===== config.mk =====
export PLATFORM = ihp-sg13g2
export DESIGN_NAME = dc_accel_fifo_flat
export DESIGN_NICKNAME = d
export VERILOG_FILES = /design/src/rtl/dc_accel_fifo_if.sv /design/src/rtl/dc_accel_fifo.sv /design/src/flat_wrapper.sv
export SDC_FILE = /design/constraint.sdc
export NUM_CORES = 1
export LEC_CHECK = 0
export BUFFER_PORTS_ARGS = -buffer_cell sg13g2_buf_4
export CORE_MARGIN = 20
export CORE_UTILIZATION = 25
export CTS_CLUSTER_DIAMETER = 200
export CTS_CLUSTER_SIZE = 4
export DETAILED_ROUTE_END_ITERATION = 6
export GPL_TIMING_DRIVEN = 0
export SKIP_LAST_GASP = 1
export SYNTH_ARGS = -nofsm -noshare
export SYNTH_HDL_FRONTEND = slang
export SYNTH_SLANG_ARGS = --single-unit

===== constraint.sdc =====
create_clock -name clk -period 2.7 [get_ports clk]
set_input_delay 0.54 -clock clk [delete_from_list [all_inputs] [get_ports clk]]
set_output_delay 0.54 -clock clk [all_outputs]
set_load 0.01 [all_outputs]

===== src/rtl/dc_accel_fifo_if.sv =====
// dc_accel_fifo_if: router/accelerator put-get bundle (master = router and accelerator side, slave = FIFO)
interface dc_accel_fifo_if #(
  parameter int WIDTH  = 32,
  parameter int ADDR_W = 4
);
  logic              put_req;
  logic [WIDTH-1:0]  data_in;
  logic              get_req;
  logic              err_clr;
  logic [WIDTH-1:0]  data_out;
  logic              data_valid;
  logic              full;
  logic              empty;
  logic [ADDR_W:0]   count;
  logic              overflow;
  logic              underflow;
  modport master (
    output put_req, data_in, get_req, err_clr,
    input  data_out, data_valid, full, empty, count, overflow, underflow
  );
  modport slave (
    input  put_req, data_in, get_req, err_clr,
    output data_out, data_valid, full, empty, count, overflow, underflow
  );
endinterface


===== src/rtl/dc_accel_fifo.sv =====
// dc_accel_fifo: registered put/get receive FIFO with sticky overflow/underflow flags
// Ports: clk, reset (async, active-low), bus (slave modport): put_req/data_in/get_req/err_clr in;
// data_out/data_valid/full/empty/count/overflow/underflow out, all registered.
module dc_accel_fifo #(
  parameter int WIDTH  = 32,
  parameter int DEPTH  = 16,
  parameter int ADDR_W = 4
) (
  input logic            clk,
  input logic            reset,
  dc_accel_fifo_if.slave bus
);
  logic [WIDTH-1:0]  mem [DEPTH];
  logic [ADDR_W-1:0] wr_ptr, rd_ptr;
  logic              put_acc, get_acc;
  logic [ADDR_W:0]   count_nxt;
  assign put_acc   = bus.put_req & ~bus.full;
  assign get_acc   = bus.get_req & ~bus.empty;
  assign count_nxt = bus.count + (ADDR_W+1)'(put_acc) - (ADDR_W+1)'(get_acc);
  always_ff @(posedge clk) begin
    if (put_acc) mem[wr_ptr] <= bus.data_in;
  end
  always_ff @(posedge clk or negedge reset) begin
    if (!reset) begin
      wr_ptr         <= '0;
      rd_ptr         <= '0;
      bus.count      <= '0;
      bus.empty      <= 1'b1;
      bus.full       <= 1'b0;
      bus.data_valid <= 1'b0;
      bus.data_out   <= '0;
      bus.overflow   <= 1'b0;
      bus.underflow  <= 1'b0;
    end else begin
      wr_ptr         <= put_acc ? wr_ptr + 1'b1 : wr_ptr;
      rd_ptr         <= get_acc ? rd_ptr + 1'b1 : rd_ptr;
      bus.count      <= count_nxt;
      bus.empty      <= count_nxt == '0;
      bus.full       <= count_nxt == (ADDR_W+1)'(DEPTH);
      bus.data_valid <= get_acc;
      bus.data_out   <= get_acc ? mem[rd_ptr] : bus.data_out;
      bus.overflow   <= (bus.put_req & bus.full) | (bus.overflow & ~bus.err_clr);
      bus.underflow  <= (bus.get_req & bus.empty) | (bus.underflow & ~bus.err_clr);
    end
  end
endmodule


===== src/flat_wrapper.sv =====
// flat-port wrapper written by rule: the top's interface ports become plain ports
module dc_accel_fifo_flat 
#(
  parameter int WIDTH  = 32,
  parameter int DEPTH  = 16,
  parameter int ADDR_W = 4
)
  (clk, reset, bus_put_req, bus_data_in, bus_get_req, bus_err_clr, bus_data_out, bus_data_valid, bus_full, bus_empty, bus_count, bus_overflow, bus_underflow);
  dc_accel_fifo_if #(.WIDTH(WIDTH), .ADDR_W(ADDR_W)) bus_i ();
  input logic clk;
  input logic reset;
  input wire logic [$bits(bus_i.put_req)-1:0] bus_put_req;
  input wire logic [$bits(bus_i.data_in)-1:0] bus_data_in;
  input wire logic [$bits(bus_i.get_req)-1:0] bus_get_req;
  input wire logic [$bits(bus_i.err_clr)-1:0] bus_err_clr;
  output wire logic [$bits(bus_i.data_out)-1:0] bus_data_out;
  output wire logic [$bits(bus_i.data_valid)-1:0] bus_data_valid;
  output wire logic [$bits(bus_i.full)-1:0] bus_full;
  output wire logic [$bits(bus_i.empty)-1:0] bus_empty;
  output wire logic [$bits(bus_i.count)-1:0] bus_count;
  output wire logic [$bits(bus_i.overflow)-1:0] bus_overflow;
  output wire logic [$bits(bus_i.underflow)-1:0] bus_underflow;
  assign bus_i.put_req = bus_put_req;
  assign bus_i.data_in = bus_data_in;
  assign bus_i.get_req = bus_get_req;
  assign bus_i.err_clr = bus_err_clr;
  assign bus_data_out = bus_i.data_out;
  assign bus_data_valid = bus_i.data_valid;
  assign bus_full = bus_i.full;
  assign bus_empty = bus_i.empty;
  assign bus_count = bus_i.count;
  assign bus_overflow = bus_i.overflow;
  assign bus_underflow = bus_i.underflow;
  dc_accel_fifo #(.WIDTH(WIDTH), .DEPTH(DEPTH), .ADDR_W(ADDR_W)) u_core (.clk(clk), .reset(reset), .bus(bus_i));
endmodule

==> results of run 1 <==
## flip-flops by register name, summed over array words and instances, names as in the netlist
name / cells
u_core.mem: 512
u_core.bus.data_out: 32
u_core.bus.count: 5
u_core.rd_ptr: 4
u_core.wr_ptr: 4
u_core.bus.data_valid: 1
u_core.bus.empty: 1
u_core.bus.full: 1
u_core.bus.overflow: 1
u_core.bus.underflow: 1
## metal layers
layer / vias up / wire length (um)
Metal2: 7647 / 58200
Metal3: 224 / 51500
Metal1: 8371 / -
Metal5: - / 29
Metal4: 7 / 1970
## cell families (layout without fill, tap and decap cells)
group / Yosys count / count (layout) / share of synthesized area, %
multiplexers: 714 / 714 / 30.1
flip-flops: 562 / 562 / 57.1
AND/OR/NAND/NOR: 280 / 280 / 5.23
buffers and inverters: 218 / 612 / 6.32
AO/OA/AOI/OAI: 41 / 41 / 0.809
XOR/XNOR: 12 / 12 / 0.362
other: 1 / 512 / 0.0151
## cell usage after synthesis (all sizes together)
library cell	number	area [sq um]
mux2	636	11500
dfrbpq	562	27500
buf	206	2980
nor2	82	639
mux4	78	2970
nand2	74	544
nand3	46	417
o21ai	30	272
or4	22	319
nand2b	18	163
inv	12	67.1
xnor2	12	174
or2	9	81.6
a22oi	8	86.8
nand4	7	76.2
and2	6	54.4
nor4	6	109
nor2b	3	30.8
nor3	3	34.5
a21oi	2	18.1
and3	2	25.4
a21o	1	12.7
and4	1	14.5
nand3b	1	12.7
tiehi	1	7.26
## critical path, delay by kind of cell, from the launching register on
family / cells / cell delay (ps)
buffers and inverters: 6 / 1500
and+or+nand+nor: 3 / 370
DFF: 1 / 180
## stage by stage
step                hold slack (ps)  util (%)  setup slack [ps]  instances  power (mW)
floorplan                       298         -              1280       2339        24.6
global placement                298      27.6               828       2385        27.1
detailed placement              296      28.1               262       2529        27.7
CTS                             304      32.9               551       2733        42.4
global route                    307      32.9               403       2733        43.8
finish                          301      32.9               504       2733        42.3
## layout make-up
cell class                      count  area (sq um)  share of cell area [%]
Multi-Input combinational cell   1047         17600                    28.0
Tie cell                          512          3720                    5.92
Clock buffer                      203          9210                    14.7
Clock inverter                      1          7.26                  0.0116
Timing Repair Buffer              190          1710                    2.73
Sequential cell                   562         27500                    43.8
Inverter                           12          67.1                   0.107
Buffer                            206          2980                    4.74
## layout by cell type (no fill, tap or decap), types with 62 or more instances in the layout
master,count
dfrbpq_1,562
buf_8,62
mux4_1,78
tiehi,512
nor2_1,70
buf_16,209
buf_1,225
nand2_1,72
mux2_1,636
buf_4,71
## power by group
| group | internal [mW] | switching [mW] |
|---|---|---|
| sequential | 16.6 | 1.29 |
| clock | 10.9 | 3.74 |
| combinational | 5.71 | 4.05 |
## worst paths after layout
path,from,endpoint,slack [ps]
min in group asynchronous,reset,u_core.bus.data_out[17],790
setup reg to reg,u_core.rd_ptr[3],u_core.bus.data_out[20],500
max in group asynchronous,reset,u_core.bus.data_out[9],1310
setup / recovery,u_core.rd_ptr[3],u_core.bus.data_out[20],500
hold reg to reg,u_core.bus.data_out[27],u_core.bus.data_out[27],300
hold / removal,u_core.bus.data_out[27],u_core.bus.data_out[27],300
==> impl_results.md, run 1 <==
- # nets final: 2758
- Synth Warn #: 1
- Hold path depth: 2
- Crit-path max FO: 8
- Area after DPL: 53600 sq um
- Gr usage total: 6.30%
- Clock slew at reported path FFs: 20 ps
- Max incr delay on CP: 330 ps
- Antenna cells: 0
- Fin. max-slew vios: 0
- CTS Hold Bufs: 0
- Worst path required time: 2970 ps
- Worst-skew pair later-pin latency: 400 ps
- Cell mode on critical path: buf_1
- Number of well taps: 0
- Metal4 Use GR: 0.163%
- Yosys reg bits: 562
- DRC errors left: 0
- Crit path DAT: 2460 ps
- Post-synthesis sequential area ratio: 57.1%
- Synthesized netlist cell count: 1828
- LEAKAGE: 8560 nW
- Top Usage Layer GRT: Metal2
- Max Clk Rate: 455 MHz
- Crit share post-route: 81.3%
- 1st-pass router iterations: 4
- Post-route cell area: 62800 sq um
- Crit end category: flip-flop
- Pwr per Cell Area: 674 nW/um^2
- Crit path launch type: flip-flop
- Max-fanout violation count: 1
- Syn-to-layout area delta: 30.4%
- Fraction of layout cells with a size suffix above 1: 14.5%
- RePlAce Congestion: 0.464
- Die height: 479 um
- Initial antenna violation count: 4
- Max_cap viols: 0
- Vias/cell: 5.95
- # H-tree levels: 5
- Unrepaired setup endpoints after global routing: no
- Failing checks: max-fanout violations
- First-pass GRT wire length: 157 mm
- Clock period minus final worst setup slack: 2200 ps
- CTS tree: done
- Status: finished, violations left
- R2R cell count: 9
- Slew headroom: 77.3%
- Sink Count: 562
- Routed wire length: 112 mm
- Worst-Margin Slew: 570 ps
- Core Region: 191000 sq um
- Antenna Violating Nets Remaining: 0
- Synth unique cells: 35
- Largest net degree at the start of global routing: 17
- Worst vdd ir: 13.6 mV
- Fillers: 11699
- Vias in the first global route: 17675
- Io pins: 79
- Buffer depth of the longest clock path: 4
- Root buf cell: buf_16
- Port bufs: 46
- DR iter-0 viols: 708
- Worst Skew: 10.9 ps
- Final Hold Viols: 0
- DP HPWL: 84.4 mm
- # rows: 115
- Vias: 16249
- GRT Metal2 Usage: 14.9%
- TritonCTS buffer count: 190
- Hold Path Class: flip-flop to flip-flop
- Grt ovf: 0
- Mapped Avg Cell Area: 26.4 sq um
- Synth Cell Area: 48200 sq um
- Final setup vio count: 0
- Number of gates resized after cts: 0
- Metal3 Use GR: 10.5%
- CP cell instances: buf_4 -> buf_1 -> buf_4 -> buf_1 -> buf_2 -> buf_1 -> or2_1 -> nand4_1 -> nand3_1
- DIE AREA: 229000 sq um
- CP max stage cell: buf_1
- Starting Density: 25.3%
- Kind of critical path: flip-flop to flip-flop
- Setup tns final: 0 ps
- Wire per inst: 40.9 um
- Post-CTS Setup Bufs: 0
- Die W: 479 um
Note: power is estimated with default switching activity, not from simulation.
==> inputs of run 2 (changes only) <==
--- a/config.mk
+++ b/config.mk
@@ -5,6 +5,7 @@
 export SDC_FILE = /design/constraint.sdc
 export NUM_CORES = 1
 export LEC_CHECK = 0
+export ABC_AREA = 1
 export BUFFER_PORTS_ARGS = -buffer_cell sg13g2_buf_4
 export CORE_MARGIN = 20
 export CORE_UTILIZATION = 25
==> constraint.sdc (replaced) <==
create_clock -name clk -period 1.9 [get_ports clk]
set_input_delay 0.38 -clock clk [delete_from_list [all_inputs] [get_ports clk]]
set_output_delay 0.38 -clock clk [all_outputs]
set_load 0.01 [all_outputs]
==> run 2 against run 1 <==
The flow finishes with violations (max-fanout violations, negative setup slack). Area after synthesis increased by 0.78%. Register-to-register slack got worse by 520 ps. Wire length grew 43%. Non-clock buffer count up 184. Via count increased by 53%. Clock skew rose by 1.1 ps. Fmax up 15%. Cell count is 44% higher. Combinational power grew 74%. Sequential share of layout area shrank 1.4 points. Sequential power is 43% higher. Total power up 50%. Critical path type unchanged. Critical endpoint is now u_core.bus.data_out[22]. Largest power group unchanged.
==> impl_results.md, run 2 <==
- # nets final: 3955
- Top reg by flops: u_core.mem
- Max Clk Rate: 522 MHz
- Crit end category: flip-flop
- CTS Hold Bufs: 0
- Synth Warn #: 1
- Fin. max-slew vios: 0
- Synthesized netlist cell count: 2885
- # H-tree levels: 5
- Pwr per Cell Area: 978 nW/um^2
- Biggest area consumer among synthesized cells: dfrbpq_1
- Number of well taps: 0
- Final Hold Viols: 0
- Root buf cell: buf_16
- Mapped Avg Cell Area: 16.8 sq um
- Area taken by multi-input logic gates: 17100 sq um
- Die height: 481 um
- First-pass GRT wire length: 218 mm
- Slew headroom: 80.1%
- Synth Cell Area: 48600 sq um
- Post-synthesis sequential area ratio: 56.7%
- Worst Skew: 12.0 ps
- Die W: 481 um
- TritonCTS buffer count: 190
- DP HPWL: 124 mm
- DR iter-0 viols: 2251
- Kind of critical path: flip-flop to flip-flop
- Synth Flop Type: dfrbpq_1
- Tot Pwr: 63.5 mW
- Number of flip-flops in the largest register: 512
- Final setup vio count: 1
- Status: finished, violations left
- RePlAce Congestion: 0.471
- Crit share post-route: 101%
- Antenna Violating Nets Remaining: 0
- Syn-to-layout area delta: 33.7%
- Yosys reg bits: 562
- Clock slew at reported path FFs: 20 ps
- Unrepaired setup endpoints after global routing: yes
- Vias: 24902
- Hold Path Class: input pin to flip-flop
- Vias/cell: 6.34
- Failing checks: max-fanout violations, negative setup slack
- Most frequent cells after synthesis: nand2_1 (662), dfrbpq_1 (562), o21ai_1 (522), nand3_1 (309), nand2b_1 (233)
- Crit-path max FO: 8
- Max_cap viols: 0
- Worst Setup Slack, final: -16.4 ps
- Count leader, synth: nand2_1
- Core Region: 191000 sq um
- Register Area: 27500 sq um
- Most common cell after layout, fill and taps aside: nand2_1
- Gr usage total: 8.78%
- Worst path required time: 2160 ps
- Port bufs: 78
- Starting Density: 25.4%
- CTS tree: done
- Fillers: 12126
- Grt ovf: 0
- # rows: 115
- Most frequent cells in the layout: nand2_1 (661), dfrbpq_1 (562), o21ai_1 (522)
- Worst vdd ir: 58.6 mV
- Max-fanout violation count: 1
- Fraction of layout cells with a size suffix above 1: 14.9%
- Clock period minus final worst setup slack: 1920 ps
- Final std cells w/o fill: 3930
- Routed wire length: 159 mm
- Worst-skew pair later-pin latency: 400 ps
- Synth unique cells: 25
- Yosys top cell area share: 56.7%
- Initial antenna violation count: 0
- Largest regs: u_core.mem: 512 flops, u_core.bus.data_out: 32 flops, u_core.bus.count: 5 flops
- Wire per inst: 40.6 um
- Sink Count: 562
- Buffer depth of the longest clock path: 4
- Vias in the first global route: 23875
- Antenna cells: 0
- Top post-synthesis cells by area: dfrbpq_1 (57%), nand2_1 (9.9%), o21ai_1 (9.8%)
- 1st-pass router iterations: 5
- Inst Count DP: 3724
- Largest net degree at the start of global routing: 17
- DIE AREA: 231000 sq um
- DRC errors left: 0
- LEAKAGE: 8410 nW
- Io pins: 79
- Crit path launch type: flip-flop
- Worst-Margin Slew: 498 ps
- Hold Slack: 157 ps
- Crit path DAT: 2170 ps
- Fin util: 33.9%
-- run 2: cell types whose count changed in the layout (fill, tap and decap cells not counted), sizes merged, moves of 37 or more --
cell | before | now
mux2 | 636 | 0
buf | 599 | 783
o21ai | 30 | 522
nand2b | 18 | 233
nand3 | 46 | 309
mux4 | 78 | 0
inv | 13 | 69
a21oi | 2 | 132
nor2 | 82 | 45
nand2 | 74 | 673
-- run 2: per-layer routing --
layer	wire length (um)	vias up	share of wire, %	global-route usage [%]
Metal1	-	11651	-	-
Metal2	71100	11846	45	19.6
Metal3	74500	1330	47	15.0
Metal4	12200	75	7.6	0.731
Metal5	1730	-	1.1	0.239
-- run 2: path summary, 6_finish.rpt --
path | startpoint | end | slack, ps | cells past startpoint
max | u_core.rd_ptr[0] | u_core.bus.data_out[22] | -20 | 10
max in group asynchronous | reset | u_core.bus.count[3] | 910 | 4
min in group asynchronous | reset | u_core.bus.count[4] | 460 | 2
min | bus_err_clr | u_core.bus.underflow | 160 | 2
max reg2reg | u_core.rd_ptr[0] | u_core.bus.data_out[22] | -20 | 10
min reg2reg | u_core.mem[12][14] | u_core.mem[12][14] | 280 | 2
-- run 2: timing repair --
item                       4_1_cts  5_1_grt
resized for setup               86       64
setup endpoints to repair       44      137
setup buffers                    0        2
cloned                           0        0
pin swaps                        0        5
-- run 2: final cells by class --
type | instances | area share [%]
clock inverter | 1 | 0.0112
tie | 512 | 5.72
multi-input combinational | 2004 | 26.3
timing repair buffer | 330 | 5.24
clock buffer | 203 | 14.2
sequential | 562 | 42.4
inverter | 68 | 0.581
buffer | 250 | 5.57
-- run 2: cells by family (layout without fill, tap and decap cells) --
kind of cell / Yosys count / count (layout) / synth area share, %
flops: 562 / 562 / 56.7
buf+inv: 318 / 852 / 8.13
simple gates: 1302 / 1302 / 21.8
other cells: 1 / 512 / 0.0149
xor+xnor: 10 / 10 / 0.299
compound gates: 692 / 692 / 13.1
-- run 2: stage by stage --
stage | worst slack, ps | setup TNS [ps] | cell area (sq um)
5_1_grt | -10.0 | -10.0 | 64900
4_1_cts | 1.25 | 0 | 64700
3_5_place_dp | -765 | -76520 | 55200
3_3_place_gp | 146 | 0 | 53400
6_report | -16.4 | -16.4 | 64900
2_1_floorplan | 666 | 0 | 52300
-- run 2: power by group --
group	internal [mW]	switching [mW]
sequential	23.6	1.97
clock	15.5	5.44
combinational	6.30	10.7
total	45.4	18.1
-- run 2: critical path: stages (launching register included) --
cell and delay, ps:
dfrbpq_1 180, buf_8 70, buf_2 120, buf_1 240
buf_1 460, nand2b_1 160, nand3_1 70, nand3_1 120
nand3_1 90, and2_1 160, a21oi_1 90
==> inputs of run 3 (changes only) <==
--- a/config.mk
+++ b/config.mk
@@ -12,7 +12,6 @@
 export CTS_CLUSTER_DIAMETER = 200
 export CTS_CLUSTER_SIZE = 4
 export DETAILED_ROUTE_END_ITERATION = 6
-export GPL_TIMING_DRIVEN = 0
 export SKIP_LAST_GASP = 1
 export SYNTH_ARGS = -nofsm -noshare
 export SYNTH_HDL_FRONTEND = slang
==> run 3 against run 2 <==
The run ends with max-fanout violations unresolved. Clock skew grew 9.5 ps. Count of clock-buffer cells in the layout did not move. Fmax grew 13%. Sequential power about the same. Combinational power shrank 26%. Die area unchanged. Critical path type unchanged.
==> impl_results.md, run 3 (same netlist as run 2, synthesis figures left out) <==
- Status: finished, violations left
- Failing checks: max-fanout violations
- Worst Hold Launch: bus_err_clr
- Worst path required time: 2170 ps
- Top reg by flops: u_core.mem
- Antenna Violating Nets Remaining: 0
- LEAKAGE: 8500 nW
- Unrepaired setup endpoints after global routing: no
- Crit path launch type: flip-flop
- First-pass GRT wire length: 164 mm
- Metal4 WL: 2.51 mm
- Kind of critical path: flip-flop to flip-flop
- Clock slew at reported path FFs: 20 ps
- Crit end category: flip-flop
- Vias in the first global route: 22450
- # rows: 115
- Fin. max-slew vios: 0
- Hold endpoint: u_core.bus.overflow
- Post-route cell area: 62800 sq um
- Syn-to-layout area delta: 29.3%
- Grt ovf: 0
- Most common cell after layout, fill and taps aside: nand2_1
- TritonCTS buffer count: 190
- Worst vdd ir: 52.5 mV
- Routed wire length: 110 mm
- Gr usage total: 6.08%
- Largest net degree at the start of global routing: 17
- 1st-pass router iterations: 5
- Crit share post-route: 89.1%
- Number of flip-flops in the largest register: 512
- Worst-skew pair later-pin latency: 400 ps
- Max-fanout violation count: 1
- Clock period minus final worst setup slack: 1690 ps
- Vias: 22068
- Antenna cells: 0
- Worst Skew: 21.5 ps
- DR iter-0 viols: 999
- Fillers: 12207
- Fraction of layout cells with a size suffix above 1: 10.6%
- Buffer depth of the longest clock path: 4
- Number of well taps: 0
- RePlAce Congestion: 0.466
- Worst slack, placed: 111 ps
- R2R Setup Slk: 210 ps
- Final Hold Viols: 0
- Max Clk Rate: 591 MHz
- Number of gates resized after cts: 0
- Port bufs: 78
- Max_cap viols: 0
- R2R cell count: 9
- Slew headroom: 86.3%
- Wire per inst: 28.5 um
- Sink Count: 562
- Die height: 481 um
- DRT Metal2 WL: 56.8 mm
- CTS Hold Bufs: 0
- Hold Path Class: input pin to flip-flop
- # H-tree levels: 5
- Setup tns final: 0 ps
- Die W: 481 um
- Starting Density: 25.4%
- Io pins: 79
- Root buf cell: buf_16
- Worst-Margin Slew: 343 ps
- Crit path DAT: 1960 ps
- Metal3 wire length: 50.7 mm
- CTS tree: done
- Final setup vio count: 0
- Area after DPL: 53600 sq um
- Pwr per Cell Area: 939 nW/um^2
- Reg2reg start: u_core.rd_ptr[0]
- Hold path depth: 2
- # nets final: 3888
- Vias/cell: 5.71
- DP HPWL: 81.8 mm
- Largest regs: u_core.mem: 512 flops, u_core.bus.data_out: 32 flops, u_core.bus.count: 5 flops
- DIE AREA: 231000 sq um
- R2R Path End: u_core.bus.data_out[29]
- Worst Setup Slack, final: 207 ps
- Fin util: 32.8%
- Crit-path max FO: 8
- DRC errors left: 0
- Core Region: 191000 sq um
- Post-CTS Setup Bufs: 0
- Most frequent cells in the layout: nand2_1 (662), dfrbpq_1 (562), o21ai_1 (522)
- Initial antenna violation count: 0
run 3: changes by cell type in the layout (fill, tap and decap cells not counted), sizes merged:
cell	delta
buf	-67
run 3: worst max-delay path by stage:
stage | start | endpoint | slack (ps) | cells past startpoint
4_1_cts | u_core.rd_ptr[0] | u_core.bus.data_out[31] | 210 | 8
5_1_grt | u_core.rd_ptr[0] | u_core.bus.data_out[29] | 100 | 9
6_report | u_core.rd_ptr[0] | u_core.bus.data_out[29] | 210 | 9
2_1_floorplan | bus_put_req | u_core.mem[7][10] | 670 | 8
3_5_place_dp | bus_put_req | u_core.mem[2][29] | 110 | 9
3_3_place_gp | bus_put_req | u_core.mem[2][29] | 100 | 9
run 3: metal layers:
layer	up-vias	GRT usage [%]	share of wire, %
Metal1	11502	-	-
Metal2	10182	14.4	52
Metal3	382	10.2	46
Metal4	2	0.0611	2.3
Metal5	-	0	0.019
run 3: power breakdown:
group	internal, mW	switching [mW]	total, mW
registers	23.6	1.95	25.6
logic	5.11	7.44	12.6
clock network	15.5	5.30	20.8
total	44.2	14.7	58.9
run 3: worst max-delay path: stages (launching register included):
cell,delay (ps)
dfrbpq_1,280
nand2_1,200
inv_1,210
buf_8,150
buf_1,180
a21oi_1,130
nand3_1,70
nand3_1,150
and2_1,120
a21oi_1,70
run 3: layout make-up:
type                    count  area (sq um)  share of cell area, %
inverters                  68           376                  0.598
flip-flops and latches    562         27500                   43.9
clock inverters             1          7.26                 0.0116
clock buffers             203          9210                   14.7
tie cells                 512          3720                   5.92
multi-input cells        2004         17100                   27.2
repair buffers            513          4860                   7.75
run 3: stage by stage:
step	total power, mW	std cells	hold WS [ps]
after global placement	37.8	3659	274
final	58.9	3863	158
after floorplan	34.0	3396	265
after CTS	59.0	3863	109
after global routing	61.5	3863	116
after detailed placement	38.1	3659	278
